===== config.mk =====
export PLATFORM = asap7
export DESIGN_NAME = store_buffer_flat
export DESIGN_NICKNAME = d
export VERILOG_FILES = /design/src/rtl/store_buffer_pkg.sv /design/src/rtl/store_buffer_if.sv /design/src/rtl/store_buffer_lane_align.sv /design/src/rtl/store_buffer.sv /design/src/flat_wrapper.sv
export SDC_FILE = /design/constraint.sdc
export NUM_CORES = 1
export LEC_CHECK = 0
export ABC_AREA = 1
export BUFFER_PORTS_ARGS = -buffer_cell BUFx2_ASAP7_75t_R
export CORE_UTILIZATION = 35
export CORNER = BC
export CTS_CLUSTER_SIZE = 25
export DETAILED_ROUTE_END_ITERATION = 7
export SLEW_MARGIN = 10
export SYNTH_ARGS = -nofsm -noshare
export SYNTH_HDL_FRONTEND = slang
export SYNTH_SLANG_ARGS = --single-unit

===== constraint.sdc =====
# times in ps, capacitances in fF
create_clock -name clk -period 780 [get_ports clk]
set_input_delay 156 -clock clk [delete_from_list [all_inputs] [get_ports clk]]
set_output_delay 156 -clock clk [all_outputs]
set_load 1 [all_outputs]

===== src/rtl/store_buffer_pkg.sv =====
// store_buffer_pkg: shared store-path op codes, byte-enable constants and lane helper.
package store_buffer_pkg;
  typedef enum logic {DM_OP_NONE = 1'b0, DM_OP_WRITE = 1'b1} dm_op_e;
  localparam logic ST_OP_WORD = 1'b0;
  localparam logic ST_OP_BYTE = 1'b1;
  localparam logic [3:0] BE_ALL = 4'b1111;
  function automatic logic [3:0] lane_onehot(input logic [1:0] off);
    return 4'b0001 << off;
  endfunction
endpackage


===== src/rtl/store_buffer_if.sv =====
// store_buffer_if: store, load-lookup and drain signals of the store buffer.
// dm_rd exists only when STORE_BUFFER_TRACE_EN is defined.
interface store_buffer_if #(parameter int AW = 32);
  logic st_valid, st_ready, st_op;
  logic [AW-1:0] st_addr;
  logic [31:0] st_wd, st_pc;
  logic ld_valid, ld_op, ld_fwd, ld_stall;
  logic [AW-1:0] ld_addr;
  logic [31:0] ld_fwd_data;
  logic dm_we, dm_ack, empty;
  logic [AW-1:0] dm_addr;
  logic [31:0] dm_wd, dm_pc;
  logic [3:0] dm_be;
`ifdef STORE_BUFFER_TRACE_EN
  logic [31:0] dm_rd;
  modport master(output st_valid, st_op, st_addr, st_wd, st_pc, ld_valid, ld_op, ld_addr, dm_ack, dm_rd,
                 input st_ready, ld_fwd, ld_fwd_data, ld_stall, dm_we, dm_addr, dm_wd, dm_be, dm_pc, empty);
  modport slave(input st_valid, st_op, st_addr, st_wd, st_pc, ld_valid, ld_op, ld_addr, dm_ack, dm_rd,
                output st_ready, ld_fwd, ld_fwd_data, ld_stall, dm_we, dm_addr, dm_wd, dm_be, dm_pc, empty);
`else
  modport master(output st_valid, st_op, st_addr, st_wd, st_pc, ld_valid, ld_op, ld_addr, dm_ack,
                 input st_ready, ld_fwd, ld_fwd_data, ld_stall, dm_we, dm_addr, dm_wd, dm_be, dm_pc, empty);
  modport slave(input st_valid, st_op, st_addr, st_wd, st_pc, ld_valid, ld_op, ld_addr, dm_ack,
                output st_ready, ld_fwd, ld_fwd_data, ld_stall, dm_we, dm_addr, dm_wd, dm_be, dm_pc, empty);
`endif
endinterface


===== src/rtl/store_buffer_lane_align.sv =====
// sb_lane_align: maps (op, byte offset, data) to byte enables and lane-placed data.
module sb_lane_align
  import store_buffer_pkg::*;
(
  input  logic        op_i,
  input  logic [1:0]  off_i,
  input  logic [31:0] wd_i,
  output logic [3:0]  be_o,
  output logic [31:0] data_o
);
  assign be_o = (op_i == ST_OP_BYTE) ? lane_onehot(off_i) : BE_ALL;
  assign data_o = (op_i == ST_OP_BYTE) ? ({24'b0, wd_i[7:0]} << {off_i, 3'b000}) : wd_i;
endmodule


===== src/rtl/store_buffer.sv =====
// store_buffer: posted-write FIFO between the MEM-stage store path and data memory,
// with load forwarding/stall lookup. Optional drain trace under STORE_BUFFER_TRACE_EN.
module store_buffer
  import store_buffer_pkg::*;
#(
  parameter int DEPTH = 4,
  parameter int AW = 32
) (
  input logic clk,
  input logic reset,
  store_buffer_if.slave sb
);
  localparam int PW = $clog2(DEPTH);
  logic [PW-1:0] head_q, head_d, tail_q, tail_d, idx;
  logic [PW:0] count_q, count_d;
  logic [DEPTH-1:0] valid_q, valid_d;
  logic [AW-3:0] wa_q [DEPTH];
  logic [31:0] wd_q [DEPTH];
  logic [31:0] pc_q [DEPTH];
  logic [3:0] be_q [DEPTH];
  logic [3:0] st_be, ld_need, hit_be;
  logic [31:0] st_data, hit_data, unused_ld_data;
  logic push, pop, hit, covered;
  sb_lane_align u_st_align (.op_i(sb.st_op), .off_i(sb.st_addr[1:0]), .wd_i(sb.st_wd), .be_o(st_be), .data_o(st_data));
  sb_lane_align u_ld_need (.op_i(sb.ld_op), .off_i(sb.ld_addr[1:0]), .wd_i(32'b0), .be_o(ld_need), .data_o(unused_ld_data));
  assign sb.st_ready = count_q != (PW+1)'(DEPTH);
  assign sb.empty = count_q == '0;
  assign sb.dm_we = !sb.empty;
  assign sb.dm_addr = {wa_q[head_q], 2'b00};
  assign sb.dm_wd = wd_q[head_q];
  assign sb.dm_be = be_q[head_q];
  assign sb.dm_pc = pc_q[head_q];
  assign push = sb.st_valid && sb.st_ready;
  assign pop = sb.dm_we && sb.dm_ack;
  always_comb begin
    head_d = head_q + PW'(pop);
    tail_d = tail_q + PW'(push);
    count_d = count_q + (PW+1)'(push) - (PW+1)'(pop);
    valid_d = valid_q;
    if (pop) valid_d[head_q] = 1'b0;
    if (push) valid_d[tail_q] = 1'b1;
  end
  // Walk oldest to youngest so the last match seen is the youngest.
  always_comb begin
    hit = 1'b0;
    hit_be = '0;
    hit_data = '0;
    idx = '0;
    for (int i = 0; i < DEPTH; i++) begin
      idx = head_q + PW'(i);
      if (valid_q[idx] && wa_q[idx] == sb.ld_addr[AW-1:2]) begin
        hit = 1'b1;
        hit_be = be_q[idx];
        hit_data = wd_q[idx];
      end
    end
  end
  assign covered = (hit_be & ld_need) == ld_need;
  assign sb.ld_fwd = sb.ld_valid && hit && covered;
  assign sb.ld_stall = sb.ld_valid && hit && !covered;
  assign sb.ld_fwd_data = sb.ld_fwd ? hit_data : '0;
  always_ff @(posedge clk or posedge reset) begin
    if (reset) begin
      head_q <= '0;
      tail_q <= '0;
      count_q <= '0;
      valid_q <= '0;
    end else begin
      head_q <= head_d;
      tail_q <= tail_d;
      count_q <= count_d;
      valid_q <= valid_d;
    end
  end
  always_ff @(posedge clk) begin
    if (push) begin
      wa_q[tail_q] <= sb.st_addr[AW-1:2];
      wd_q[tail_q] <= st_data;
      be_q[tail_q] <= st_be;
      pc_q[tail_q] <= sb.st_pc;
    end
  end
`ifdef STORE_BUFFER_TRACE_EN
  logic [31:0] merged;
  always_comb begin
    merged = sb.dm_rd;
    for (int l = 0; l < 4; l++) if (sb.dm_be[l]) merged[8*l +: 8] = sb.dm_wd[8*l +: 8];
  end
  always_ff @(posedge clk) begin
    if (!reset && pop) $display("@%h: *%h <= %h", sb.dm_pc, sb.dm_addr, merged);
  end
`endif
endmodule


===== src/flat_wrapper.sv =====
// flat-port wrapper written by rule: the top's interface ports become plain ports
module store_buffer_flat import store_buffer_pkg::*;
#(
  parameter int DEPTH = 4,
  parameter int AW = 32
)
  (clk, reset, sb_st_valid, sb_st_op, sb_st_addr, sb_st_wd, sb_st_pc, sb_ld_valid, sb_ld_op, sb_ld_addr, sb_dm_ack, sb_st_ready, sb_ld_fwd, sb_ld_fwd_data, sb_ld_stall, sb_dm_we, sb_dm_addr, sb_dm_wd, sb_dm_be, sb_dm_pc, sb_empty);
  store_buffer_if #(.AW(AW)) sb_i ();
  input logic clk;
  input logic reset;
  input wire logic [$bits(sb_i.st_valid)-1:0] sb_st_valid;
  input wire logic [$bits(sb_i.st_op)-1:0] sb_st_op;
  input wire logic [$bits(sb_i.st_addr)-1:0] sb_st_addr;
  input wire logic [$bits(sb_i.st_wd)-1:0] sb_st_wd;
  input wire logic [$bits(sb_i.st_pc)-1:0] sb_st_pc;
  input wire logic [$bits(sb_i.ld_valid)-1:0] sb_ld_valid;
  input wire logic [$bits(sb_i.ld_op)-1:0] sb_ld_op;
  input wire logic [$bits(sb_i.ld_addr)-1:0] sb_ld_addr;
  input wire logic [$bits(sb_i.dm_ack)-1:0] sb_dm_ack;
  output wire logic [$bits(sb_i.st_ready)-1:0] sb_st_ready;
  output wire logic [$bits(sb_i.ld_fwd)-1:0] sb_ld_fwd;
  output wire logic [$bits(sb_i.ld_fwd_data)-1:0] sb_ld_fwd_data;
  output wire logic [$bits(sb_i.ld_stall)-1:0] sb_ld_stall;
  output wire logic [$bits(sb_i.dm_we)-1:0] sb_dm_we;
  output wire logic [$bits(sb_i.dm_addr)-1:0] sb_dm_addr;
  output wire logic [$bits(sb_i.dm_wd)-1:0] sb_dm_wd;
  output wire logic [$bits(sb_i.dm_be)-1:0] sb_dm_be;
  output wire logic [$bits(sb_i.dm_pc)-1:0] sb_dm_pc;
  output wire logic [$bits(sb_i.empty)-1:0] sb_empty;
  assign sb_i.st_valid = sb_st_valid;
  assign sb_i.st_op = sb_st_op;
  assign sb_i.st_addr = sb_st_addr;
  assign sb_i.st_wd = sb_st_wd;
  assign sb_i.st_pc = sb_st_pc;
  assign sb_i.ld_valid = sb_ld_valid;
  assign sb_i.ld_op = sb_ld_op;
  assign sb_i.ld_addr = sb_ld_addr;
  assign sb_i.dm_ack = sb_dm_ack;
  assign sb_st_ready = sb_i.st_ready;
  assign sb_ld_fwd = sb_i.ld_fwd;
  assign sb_ld_fwd_data = sb_i.ld_fwd_data;
  assign sb_ld_stall = sb_i.ld_stall;
  assign sb_dm_we = sb_i.dm_we;
  assign sb_dm_addr = sb_i.dm_addr;
  assign sb_dm_wd = sb_i.dm_wd;
  assign sb_dm_be = sb_i.dm_be;
  assign sb_dm_pc = sb_i.dm_pc;
  assign sb_empty = sb_i.empty;
  store_buffer #(.DEPTH(DEPTH), .AW(AW)) u_core (.clk(clk), .reset(reset), .sb(sb_i));
endmodule

==> reports/qor.yml, run 1 <==
clk_latency_ps: 79
crit_path_max_incr_delay_ps: 44
synth.most_common_cell: "NAND2x1"
start_util_pct: 35.3
finalSetupTns_ps: 0
final_cells: 4926
yosysTopAreaCellShare_pct: 23.1
grt_max_degree: 123
syn_area_per_cell_um2: 0.109
powerDensity_nw_per_um2: 16500
finClkSkew_ps: 8.49
synth-async-reset-ratio_pct: 2.73
top_usage_layer: "M2"
first_iter_violations: 731
clockBufferDepth: 3
cp_slowest_cell: "INVx2"
endpoint_kind: "primary output"
rsz0062_at_grt: "false"
grt_pass1_vias: 33800
place.detailed.hpwl_um: 10600
synth.distinct_cells: 42
fillCellCount: 7126
slew_violations: 0
worst_slew_pin_slew_ps: 275
nets: 4698
path_max_fanout: 42
yosys.area.top_type: "DFFHQNx1"
row_count: 138
yosysSeqAreaShare_pct: 24.0
synth_commonest_cells: "NAND2x1 (676), AO21x1 (627), NOR2x1 (605)"
p_leak_nw: 315
worstPathCellList: "BUFx6f, BUFx6f, XOR2x2, BUFx6f, NAND2x1, NAND2x1, NOR2x1, NOR2x1, AND2x2, NAND2x1, NOR2x1, NAND2x1, NOR2x2, INVx2, BUFx6f, AOI211x1, AOI21x1, NOR3x1, BUFx2"
die_w_um: 39.6
m4_usage_pct: 3.49
path_clk_slew_ps: 16
synthTopCellsByArea: "DFFHQNx1 (23%), NAND2x1 (12%), AO21x1 (11%)"
m2_length_um: 5540
cts_root_buffer: "BUFx8"
syn_to_final_growth_pct: 4.59
ys.flop_type: "DFFHQNx1"
track_usage_pct: 10.7
io_buffers: 269
synth_seq_cells: 403
status: "complete, no violations"
maxCapViolations: 0
drive_gt1_share_pct: 15.2
ff2ff_setup_slack_ps: 346
wl_um: 14500
cts_htree_levels: 1
finalCritPeriodShare_pct: 98.5
syn_inst: 4519
cts.sinks: 403
arrival_ps: 612
crit_family: "simple AND/OR/NAND/NOR gates"
multi_input_area_um2: 331
dp_cells: 4875
ioPinCount: 272
via_count: 39300
die_height_um: 39.6
start_kind: "register"
m4WireLength_um: 1650
grt_use_m2_pct: 25.1
finalCriticalPeriod_ps: 768
drc_errors: 0
crit_required_ps: 624
diodes: 0
grt_pass1_wl_um: 20800
gp_congestion: 0.681
cts_buffers: 24
use_m3_pct: 21.2
drt-wirelength-per-cell_um: 2.94
regArea_um2: 118
finalPower_mw: 8.50
ant_nets: 0
coreArea_um2: 1400
hp-class: "reg -> reg"
cts_tree: "done"
setup_viol: 0
dr.pass1.iters: 4
worstSetupPathType: "reg -> out"
grt.overflow.total: 0
peakVddDrop_mv: 7.83
hold_violations: 0
slew-limit-headroom_pct: 14.0
fp.dieArea_um2: 1570
synth_area_um2: 494
wl_m3_um: 6790
worst-path-buf-inv: 6
via_per_inst: 7.98
yosysWarnings: 1
max_freq_mhz: 1300
## cell type report
cell class / count / area share [%]
repair buffers: 343 / 5.42
clock inverters: 15 / 0.403
flip-flops and latches: 403 / 22.9
multi-input cells: 3371 / 64.0
inverters: 406 / 3.49
clock buffers: 29 / 1.73
well taps: 346 / 1.95
tie cells: 13 / 0.110
## flip-flops by register name, summed over array words and instances, names as in the netlist
| name | count |
|---|---|
| u_core.count_q | 3 |
| u_core.wa_q | 120 |
| u_core.valid_q | 4 |
| u_core.tail_q | 2 |
| u_core.wd_q | 128 |
| u_core.head_q | 2 |
| u_core.pc_q | 128 |
| u_core.be_q | 16 |
## kinds of logic after synthesis
kind of cell	count (synthesis)	share of synthesized area, %
AND/OR/NAND/NOR	1959	36.3
AO/OA/AOI/OAI	1374	29.4
buffers and inverters	743	9.10
adder cells (fa/ha/maj)	1	0.0413
other	2	0.0177
flip-flops	403	24.0
XOR/XNOR	37	1.20
## repair_timing
| action | in CTS | in global routing |
|---|---|---|
| setup buffers | 0 | 6 |
| setup endpoints to repair | 0 | 30 |
| endpoints found under the hold margin | 0 | 0 |
| resized for setup | 0 | 1 |
| hold buffers | 0 | 0 |
## layer usage
| metal | share of wire, % | vias up |
|---|---|---|
| M3 | 47 | 2334 |
| M5 | 3.6 | 6 |
| M2 | 38 | 21700 |
| M1 | - | 14900 |
| M6 | 0 | 2 |
| M4 | 11 | 326 |
| M7 | 0.069 | - |
## where the power goes
group / switching [mW] / internal (mW) / leakage [nW]
Sequential: 0.288 / 1.46 / 63.2
Combinational: 3.70 / 2.38 / 242
Clock: 0.325 / 0.344 / 10.2
Total: 4.32 / 4.18 / 315
## cells in the final DEF (no fill, tap or decap), drive strengths merged, types with 32 or more instances in the layout
| master | n |
|---|---|
| NAND2 | 680 |
| AO21 | 627 |
| NOR2 | 607 |
| INV | 418 |
| DFFHQN | 392 |
| BUF | 372 |
| AOI21 | 353 |
| AND3 | 309 |
| OAI21 | 265 |
| AND2 | 232 |
| NOR3 | 56 |
| XOR2 | 35 |
| AO22 | 32 |
| AO221 | 32 |
## path summary, 6_finish.rpt
check,depth (start not counted),end,from
worst max-delay path,19,sb_ld_fwd_data[25],u_core.head_q[0]
worst min-delay path,1,u_core.be_q[2][3],u_core.be_q[2][3]
worst max register to register,5,u_core.pc_q[3][21],u_core.tail_q[1]
worst min register to register,1,u_core.be_q[2][3],u_core.be_q[2][3]
max in group asynchronous,2,u_core.valid_q[3],reset
min in group asynchronous,2,u_core.count_q[0],reset
## stage by stage
| step | area, um^2 | utilization (%) | worst slack, ps | hold WS (ps) |
|---|---|---|---|---|
| floorplan | 495 | - | 208 | 37.3 |
| global route | 517 | 37.0 | 0.324 | 40.3 |
| CTS | 516 | 36.9 | 0.814 | 39.2 |
| finish | 517 | 37.0 | 11.6 | 39.1 |
| global placement | 505 | 36.1 | 93.5 | 38.4 |
| detailed placement | 505 | 36.1 | 89.7 | 39.0 |
## worst reg2reg max path, delay by kind of cell (launching register included)
family | cells | stage delay (ps)
AO/OA/AOI/OAI | 1 | 31
buffers and inverters | 3 | 245
AND/OR/NAND/NOR | 1 | 104
flip-flops | 1 | 49
(Power assumes the default switching activity.)
==> run 2: changes to the inputs <==
--- a/config.mk
+++ b/config.mk
@@ -5,7 +5,6 @@
 export SDC_FILE = /design/constraint.sdc
 export NUM_CORES = 1
 export LEC_CHECK = 0
-export ABC_AREA = 1
 export BUFFER_PORTS_ARGS = -buffer_cell BUFx2_ASAP7_75t_R
 export CORE_UTILIZATION = 35
 export CORNER = BC
==> reports/qor.yml, run 2 <==
diodes: 0  # unchanged
grt_pass1_wl_um: 15600  # -25%
drt-wirelength-per-cell_um: 2.79  # -5.2%
ioPinCount: 272  # unchanged
path_max_fanout: 86  # +100%
hold_violations: 0  # unchanged
arrival_ps: 615  # +2 ps
synth-async-reset-ratio_pct: 2.73  # unchanged
grt_max_degree: 152  # +24%
synth_area_um2: 401  # -19%
path_clk_slew_ps: 15  # about the same
ys.flop_type: "DFFHQNx1"
ant_nets: 0  # unchanged
rsz0062_at_grt: "false"
via_count: 30900  # -21%
yosysSeqAreaShare_pct: 29.5  # +5.6 points
peakVddDrop_mv: 5.69  # -27%
status: "complete, no violations"
cts.sinks: 403  # unchanged
yosys.area.top_type: "DFFHQNx1"
top_regs: "u_core.pc_q (128), u_core.wd_q (128), u_core.wa_q (120)"
yosysTopAreaCellShare_pct: 28.5  # +5.4 points
crit_required_ps: 624  # about the same
synth_seq_cells: 403  # unchanged
cp_slowest_cell: "AND4x2"
drive_gt1_share_pct: 37.7  # +22 points
p_leak_nw: 268  # -15%
finalCritPeriodShare_pct: 98.8  # +0.28 points
finClkSkew_ps: 6.71  # -1.77 ps
grt.overflow.total: 0  # unchanged
io_buffers: 269  # unchanged
via_per_inst: 8.01  # +0.47%
dr.pass1.iters: 4  # unchanged
slew-limit-headroom_pct: 3.50  # -10 points
finalCriticalPeriod_ps: 771  # +2.22 ps
syn_area_per_cell_um2: 0.115  # +5.4%
most-common-layout-cells: "AO21x1 (609), DFFHQNx1 (392), NAND2x1 (310)"
synth.most_common_cell: "AO21x1"
gp_congestion: 0.598  # -12%
p_comb_share_pct: 64.1  # -7.5 points
cts_buffers: 24  # unchanged
place.detailed.hpwl_um: 7240  # -32%
clk_latency_ps: 77  # -2 ps
clkPwrFrac_pct: 9.3  # +1.4 points
clockBufferDepth: 3  # unchanged
yosysWarnings: 1  # unchanged
worstSetupPathType: "reg -> out"
track_usage_pct: 9.70  # -1.0 points
nets: 3668  # -22%
cts_htree_levels: 1  # unchanged
synth_commonest_cells: "AO21x1 (609), DFFHQNx1 (392), NAND2x1 (310)"
die_w_um: 35.9  # -9.4%
critPathMostFrequentCell: "AO21x1"
crit_path_max_incr_delay_ps: 64  # +19 ps
p_switching_mw: 2.68  # -38%
coreArea_um2: 1140  # -18%
power_frac_seq_pct: 26.6  # +6.0 points
wl_um: 10800  # -26%
worstPathCellList: "BUFx6f, AND2x2, AO21x1, OA21x2, AO222x2, OR3x1, OR4x1, NOR3x2, BUFx6f, AO21x1, AO21x1, AND4x2, AND3x2, BUFx2"
max_freq_mhz: 1300  # -0.29%
swShare_pct: 39.7  # -11 points
synthTopCellsByArea: "DFFHQNx1 (29%), AO21x1 (13%), OA21x2 (7.0%)"
p_int_mw: 4.08  # -2.6%
worst-path-buf-inv: 3  # -3
die_height_um: 35.9  # -9.4%
first_iter_violations: 636  # -13%
syn_inst: 3479  # -23%
cts_tree: "done"
hp-class: "reg -> reg"
drc_errors: 0  # unchanged
synth.distinct_cells: 44  # +4.8%
slew_violations: 0  # unchanged
powerDensity_nw_per_um2: 16000  # -2.9%
row_count: 125  # -9.4%
fillCellCount: 5716  # -20%
endpoint_kind: "primary output"
fp.dieArea_um2: 1290  # -18%
maxCapViolations: 0  # unchanged
finalSetupTns_ps: 0  # unchanged
mostFrequentLayoutCell: "AO21x1"
grt_pass1_vias: 26700  # -21%
worst_slew_pin_slew_ps: 309  # +33.4 ps
finalPower_mw: 6.76  # -21%
start_util_pct: 35.2  # -0.18 points
crit_family: "simple AND/OR/NAND/NOR gates"
syn_to_final_growth_pct: 5.46
start_kind: "register"
setup_viol: 0  # unchanged
cts_root_buffer: "BUFx8"
## run 2: cell types whose count changed in the layout (fill, tap and decap cells not counted), moves of 192 or more
cell | previous run | this run
AND3x1 | 307 | 40
NAND2x1 | 676 | 310
OA211x2 | 1 | 193
AOI21x1 | 353 | 76
OA21x2 | 9 | 274
OAI21x1 | 265 | 28
NOR2x1 | 605 | 219
## run 2: cell type report
| cell class | count | area [um^2] | area share (%) |
|---|---|---|---|
| clock buffer | 31 | 8.38 | 1.98 |
| tie | 13 | 0.569 | 0.134 |
| multi-input combinational | 2479 | 247 | 58.3 |
| sequential | 403 | 118 | 28.0 |
| tap | 313 | 9.13 | 2.16 |
| inverter | 300 | 13.2 | 3.12 |
| clock inverter | 11 | 1.82 | 0.431 |
| timing repair buffer | 311 | 24.8 | 5.85 |
## run 2: path summary, 6_finish.rpt
path	slack [ps]	start	to	cells after the start
min in group asynchronous	95	reset	u_core.count_q[2]	2
max in group asynchronous	662	reset	u_core.valid_q[2]	2
worst min register to register	36	u_core.be_q[1][3]	u_core.be_q[1][3]	1
worst max register to register	447	u_core.count_q[0]	u_core.wa_q[0][18]	7
worst min-delay path	36	u_core.be_q[1][3]	u_core.be_q[1][3]	1
worst max-delay path	9	u_core.head_q[0]	sb_ld_fwd_data[18]	14
## run 2: layer usage
metal / track usage (%) / wire length (um) / part of all wire, % / up-vias
M7: 0 / 0 / 0 / -
M6: 0 / 2 / 0.019 / 0
M5: 1.53 / 255 / 2.4 / 4
M1: - / - / - / 11900
M4: 2.58 / 1070 / 10 / 207
M3: 19.4 / 5080 / 47 / 1659
M2: 23.5 / 4370 / 41 / 17200
## run 2: repair_timing
| action | CTS | global route |
|---|---|---|
| setup buffers | 0 | 7 |
| resized for setup | 0 | 2 |
| hold buffers | 0 | 0 |
| setup endpoints to repair | 0 | 34 |
| endpoints found under the hold margin | 0 | 0 |
## run 2: power groups by stage
stage / Combinational, mW / Sequential (mW) / Clock, mW
final: 4.33 / 1.80 / 0.628
after CTS: 4.28 / 1.80 / 0.638
after global routing: 4.50 / 1.82 / 0.661
after detailed placement: 4.26 / 1.83 / 0
after global placement: 4.25 / 1.83 / 0
after floorplan: 3.71 / 1.80 / 0
## run 2: cells by family (layout without fill, tap and decap cells)
| group | count (synthesis) | count (layout) | synth area share [%] |
|---|---|---|---|
| adders and majority gates | 1 | 1 | 0.0509 |
| AOI/OAI and AO/OA | 1328 | 1328 | 34.2 |
| DFF | 403 | 403 | 29.5 |
| and+or+nand+nor | 1064 | 1064 | 23.7 |
| other | 2 | 13 | 0.0218 |
| buffers and inverters | 595 | 653 | 9.03 |
| xor gates and xnor gates | 86 | 86 | 3.45 |
## run 2: through the flow
| step | utilization, % | worst slack, ps | instance area [um^2] | hold slack (ps) | std cells |
|---|---|---|---|---|---|
| 2_1_floorplan | - | 183 | 402 | 35.2 | 3490 |
| 3_3_place_gp | 36.1 | 94.9 | 411 | 36.1 | 3810 |
| 3_5_place_dp | 36.1 | 89.8 | 411 | 36.3 | 3810 |
| 4_1_cts | 37.0 | 11.0 | 422 | 36.5 | 3852 |
| 5_1_grt | 37.1 | 7.29 | 423 | 36.9 | 3861 |
| 6_report | 37.1 | 9.34 | 423 | 36.1 | 3861 |
==> run 3: changes to the inputs <==
==> constraint.sdc (replaced) <==
# times in ps, capacitances in fF
create_clock -name clk -period 780 [get_ports clk]
set_input_delay 156 -clock clk [delete_from_list [all_inputs] [get_ports clk]]
set_output_delay 156 -clock clk [all_outputs]
set_load 10 [all_outputs]
==> reports/qor.yml, run 3 (synthesis gave the netlist of run 2 again) <==
status: "finished, violations left"
violations: "slew limit, setup timing"
holdWs_ps: 36.1  # +0.00360 ps
coreArea_um2: 1140  # unchanged
gp_congestion: 0.587  # -1.8%
track_usage_pct: 9.60  # -0.099 points
slew_violations: 27  # +27
hp-class: "reg -> reg"
clockBufferDepth: 3  # unchanged
fillCellCount: 5718  # +0.035%
hold_violations: 0  # unchanged
drc_errors: 0  # unchanged
place.detailed.hpwl_um: 7240  # about the same
max_freq_mhz: 1230  # -5.4%
finClkSkew_ps: 10.8  # +4.12 ps
nets: 3664  # -0.11%
regArea_um2: 118  # unchanged
ioPinCount: 272  # unchanged
swShare_pct: 44.6  # +4.9 points
cts.sinks: 403  # unchanged
power_frac_seq_pct: 24.3  # -2.3 points
r2r_start: "u_core.count_q[0]"
cts_buffers: 24  # unchanged
cts_htree_levels: 1  # unchanged
row_count: 125  # unchanged
stdcell_area_um2: 423  # about the same
ff2ff_setup_slack_ps: 427  # -20 ps
io_buffers: 269  # unchanged
endpoint_kind: "primary output"
utilization_pct: 37.1  # about the same
path_clk_slew_ps: 17  # +2 ps
via_count: 31000  # +0.29%
placed_area_um2: 411  # about the same
p_leak_nw: 268  # about the same
slew-limit-headroom_pct: -4.23  # -7.7 points
p_int_mw: 4.10  # +0.58%
drt-wirelength-per-cell_um: 2.77  # -0.85%
clkPwrFrac_pct: 8.7  # -0.6 points
worstSetupPathType: "reg -> out"
dr.pass1.iters: 4  # unchanged
setup_viol: 34  # +34
wl_um: 10700  # -0.90%
finalSetupTns_ps: -530  # -530 ps
maxCapViolations: 0  # unchanged
finalPower_mw: 7.40  # +9.5%
fp.dieArea_um2: 1290  # unchanged
mostFrequentLayoutCell: "AO21x1"
p_switching_mw: 3.30  # +23%
grt_pass1_vias: 26500  # -0.86%
ctsHoldBuffers: 0  # unchanged
top_regs: "u_core.pc_q (128), u_core.wd_q (128), u_core.wa_q (120)"
clk_latency_ps: 78  # +2 ps
diodes: 0  # unchanged
syn_to_final_growth_pct: 5.42  # about the same
hp-start: "u_core.be_q[1][2]"
first_iter_violations: 625  # -1.7%
crit_required_ps: 624  # about the same
preCtsSetupSlack_ps: 97.2  # +7.32 ps
powerDensity_nw_per_um2: 17500  # +9.5%
cts_tree: "done"
layout_setup_ws_ps: -34.6  # -43.9 ps
worst_slew_pin_slew_ps: 334  # +24.7 ps
most-common-layout-cells: "AO21x1 (609), DFFHQNx1 (392), NAND2x1 (310)"
peakVddDrop_mv: 5.13  # -9.7%
final_cells: 3859  # -0.052%
start_util_pct: 35.2  # unchanged
p_comb_share_pct: 67.0  # +2.9 points
r2r_end: "u_core.wa_q[2][16]"
ant_nets: 0  # unchanged
grt.overflow.total: 0  # unchanged
grt_pass1_wl_um: 15500  # -0.72%
start_kind: "register"
arrival_ps: 659  # +44 ps
hold_end: "u_core.be_q[1][2]"
min_path_cells: 1  # unchanged
multi_input_area_um2: 247  # about the same
cts_root_buffer: "BUFx8"
finalCriticalPeriod_ps: 815  # +43.9 ps
dp_cells: 3811  # +0.026%
finalCritPeriodShare_pct: 104  # +5.6 points
grt_max_degree: 154  # +1.3%
reg2reg_depth: 7  # unchanged
via_per_inst: 8.04  # +0.34%
path_max_fanout: 107  # +24%
drive_gt1_share_pct: 37.7  # about the same
die_w_um: 35.9  # unchanged
die_height_um: 35.9  # unchanged
run 3: cell count changes in the layout (fill, tap and decap cells not counted), moves of 2 or more:
| cell | previous run | this run |
|---|---|---|
| BUFx6f | 17 | 14 |
| INVx3 | 3 | 6 |
| BUFx12 | 1 | 3 |
| CKINVDCx5p33 | 2 | 0 |
run 3: per-layer routing:
layer / vias up / part of all wire, % / GRT usage, % / wire [um]
M4: 218 / 9.7 / 2.35 / 1040
M3: 1675 / 46 / 18.8 / 4920
M6: 0 / 0.037 / 0 / 4
M5: 6 / 2.6 / 1.66 / 278
M7: - / 0 / 0 / 0
M1: 11900 / - / - / -
M2: 17200 / 42 / 23.9 / 4440
run 3: worst max-delay path by stage:
stage / startpoint / to / slack (ps) / depth (start not counted)
6_report: u_core.head_q[1] / sb_ld_fwd_data[28] / -35 / 12
5_1_grt: u_core.head_q[1] / sb_ld_fwd_data[28] / -0.4 / 12
4_1_cts: u_core.head_q[0] / sb_ld_fwd / 27 / 16
3_5_place_dp: sb_ld_addr[6] / sb_ld_fwd / 97 / 14
3_3_place_gp: sb_ld_addr[24] / sb_ld_fwd_data[25] / 105 / 14
2_1_floorplan: sb_ld_addr[24] / sb_ld_fwd_data[23] / 168 / 14
run 3: worst max-delay path, stage by stage, from the launching register on:
cell	delay (ps)
DFFASRHQNx1	51
BUFx10	29
OA211x2	81
OAI21x1	13
AND4x1	23
AND4x1	22
AND5x1	31
AND4x2	40
BUFx6f	23
AO221x1	39
AO22x1	17
AND3x2	20
BUFx2	26
run 3: power groups by stage:
stage | registers (mW) | logic, mW | clock network [mW]
5_1_grt | 1.82 | 5.13 | 0.676
3_5_place_dp | 1.83 | 4.91 | 0
6_report | 1.80 | 4.96 | 0.645
3_3_place_gp | 1.83 | 4.90 | 0
4_1_cts | 1.80 | 4.92 | 0.654
2_1_floorplan | 1.80 | 4.33 | 0
run 3: repair_timing:
| action | 4_1_cts | 5_1_grt |
|---|---|---|
| setup endpoints to repair | 0 | 15 |
| resized for setup | 0 | 3 |
| hold endpoints to repair | 0 | 0 |
| setup buffers | 0 | 2 |
run 3: area by class of cell:
cell class	instances	share of cell area, %
multi-input combinational	2479	58.3
clock inverter	10	0.345
inverter	300	3.12
tie	13	0.134
clock buffer	34	2.12
timing repair buffer	307	5.76
tap	313	2.16
sequential	403	28.0
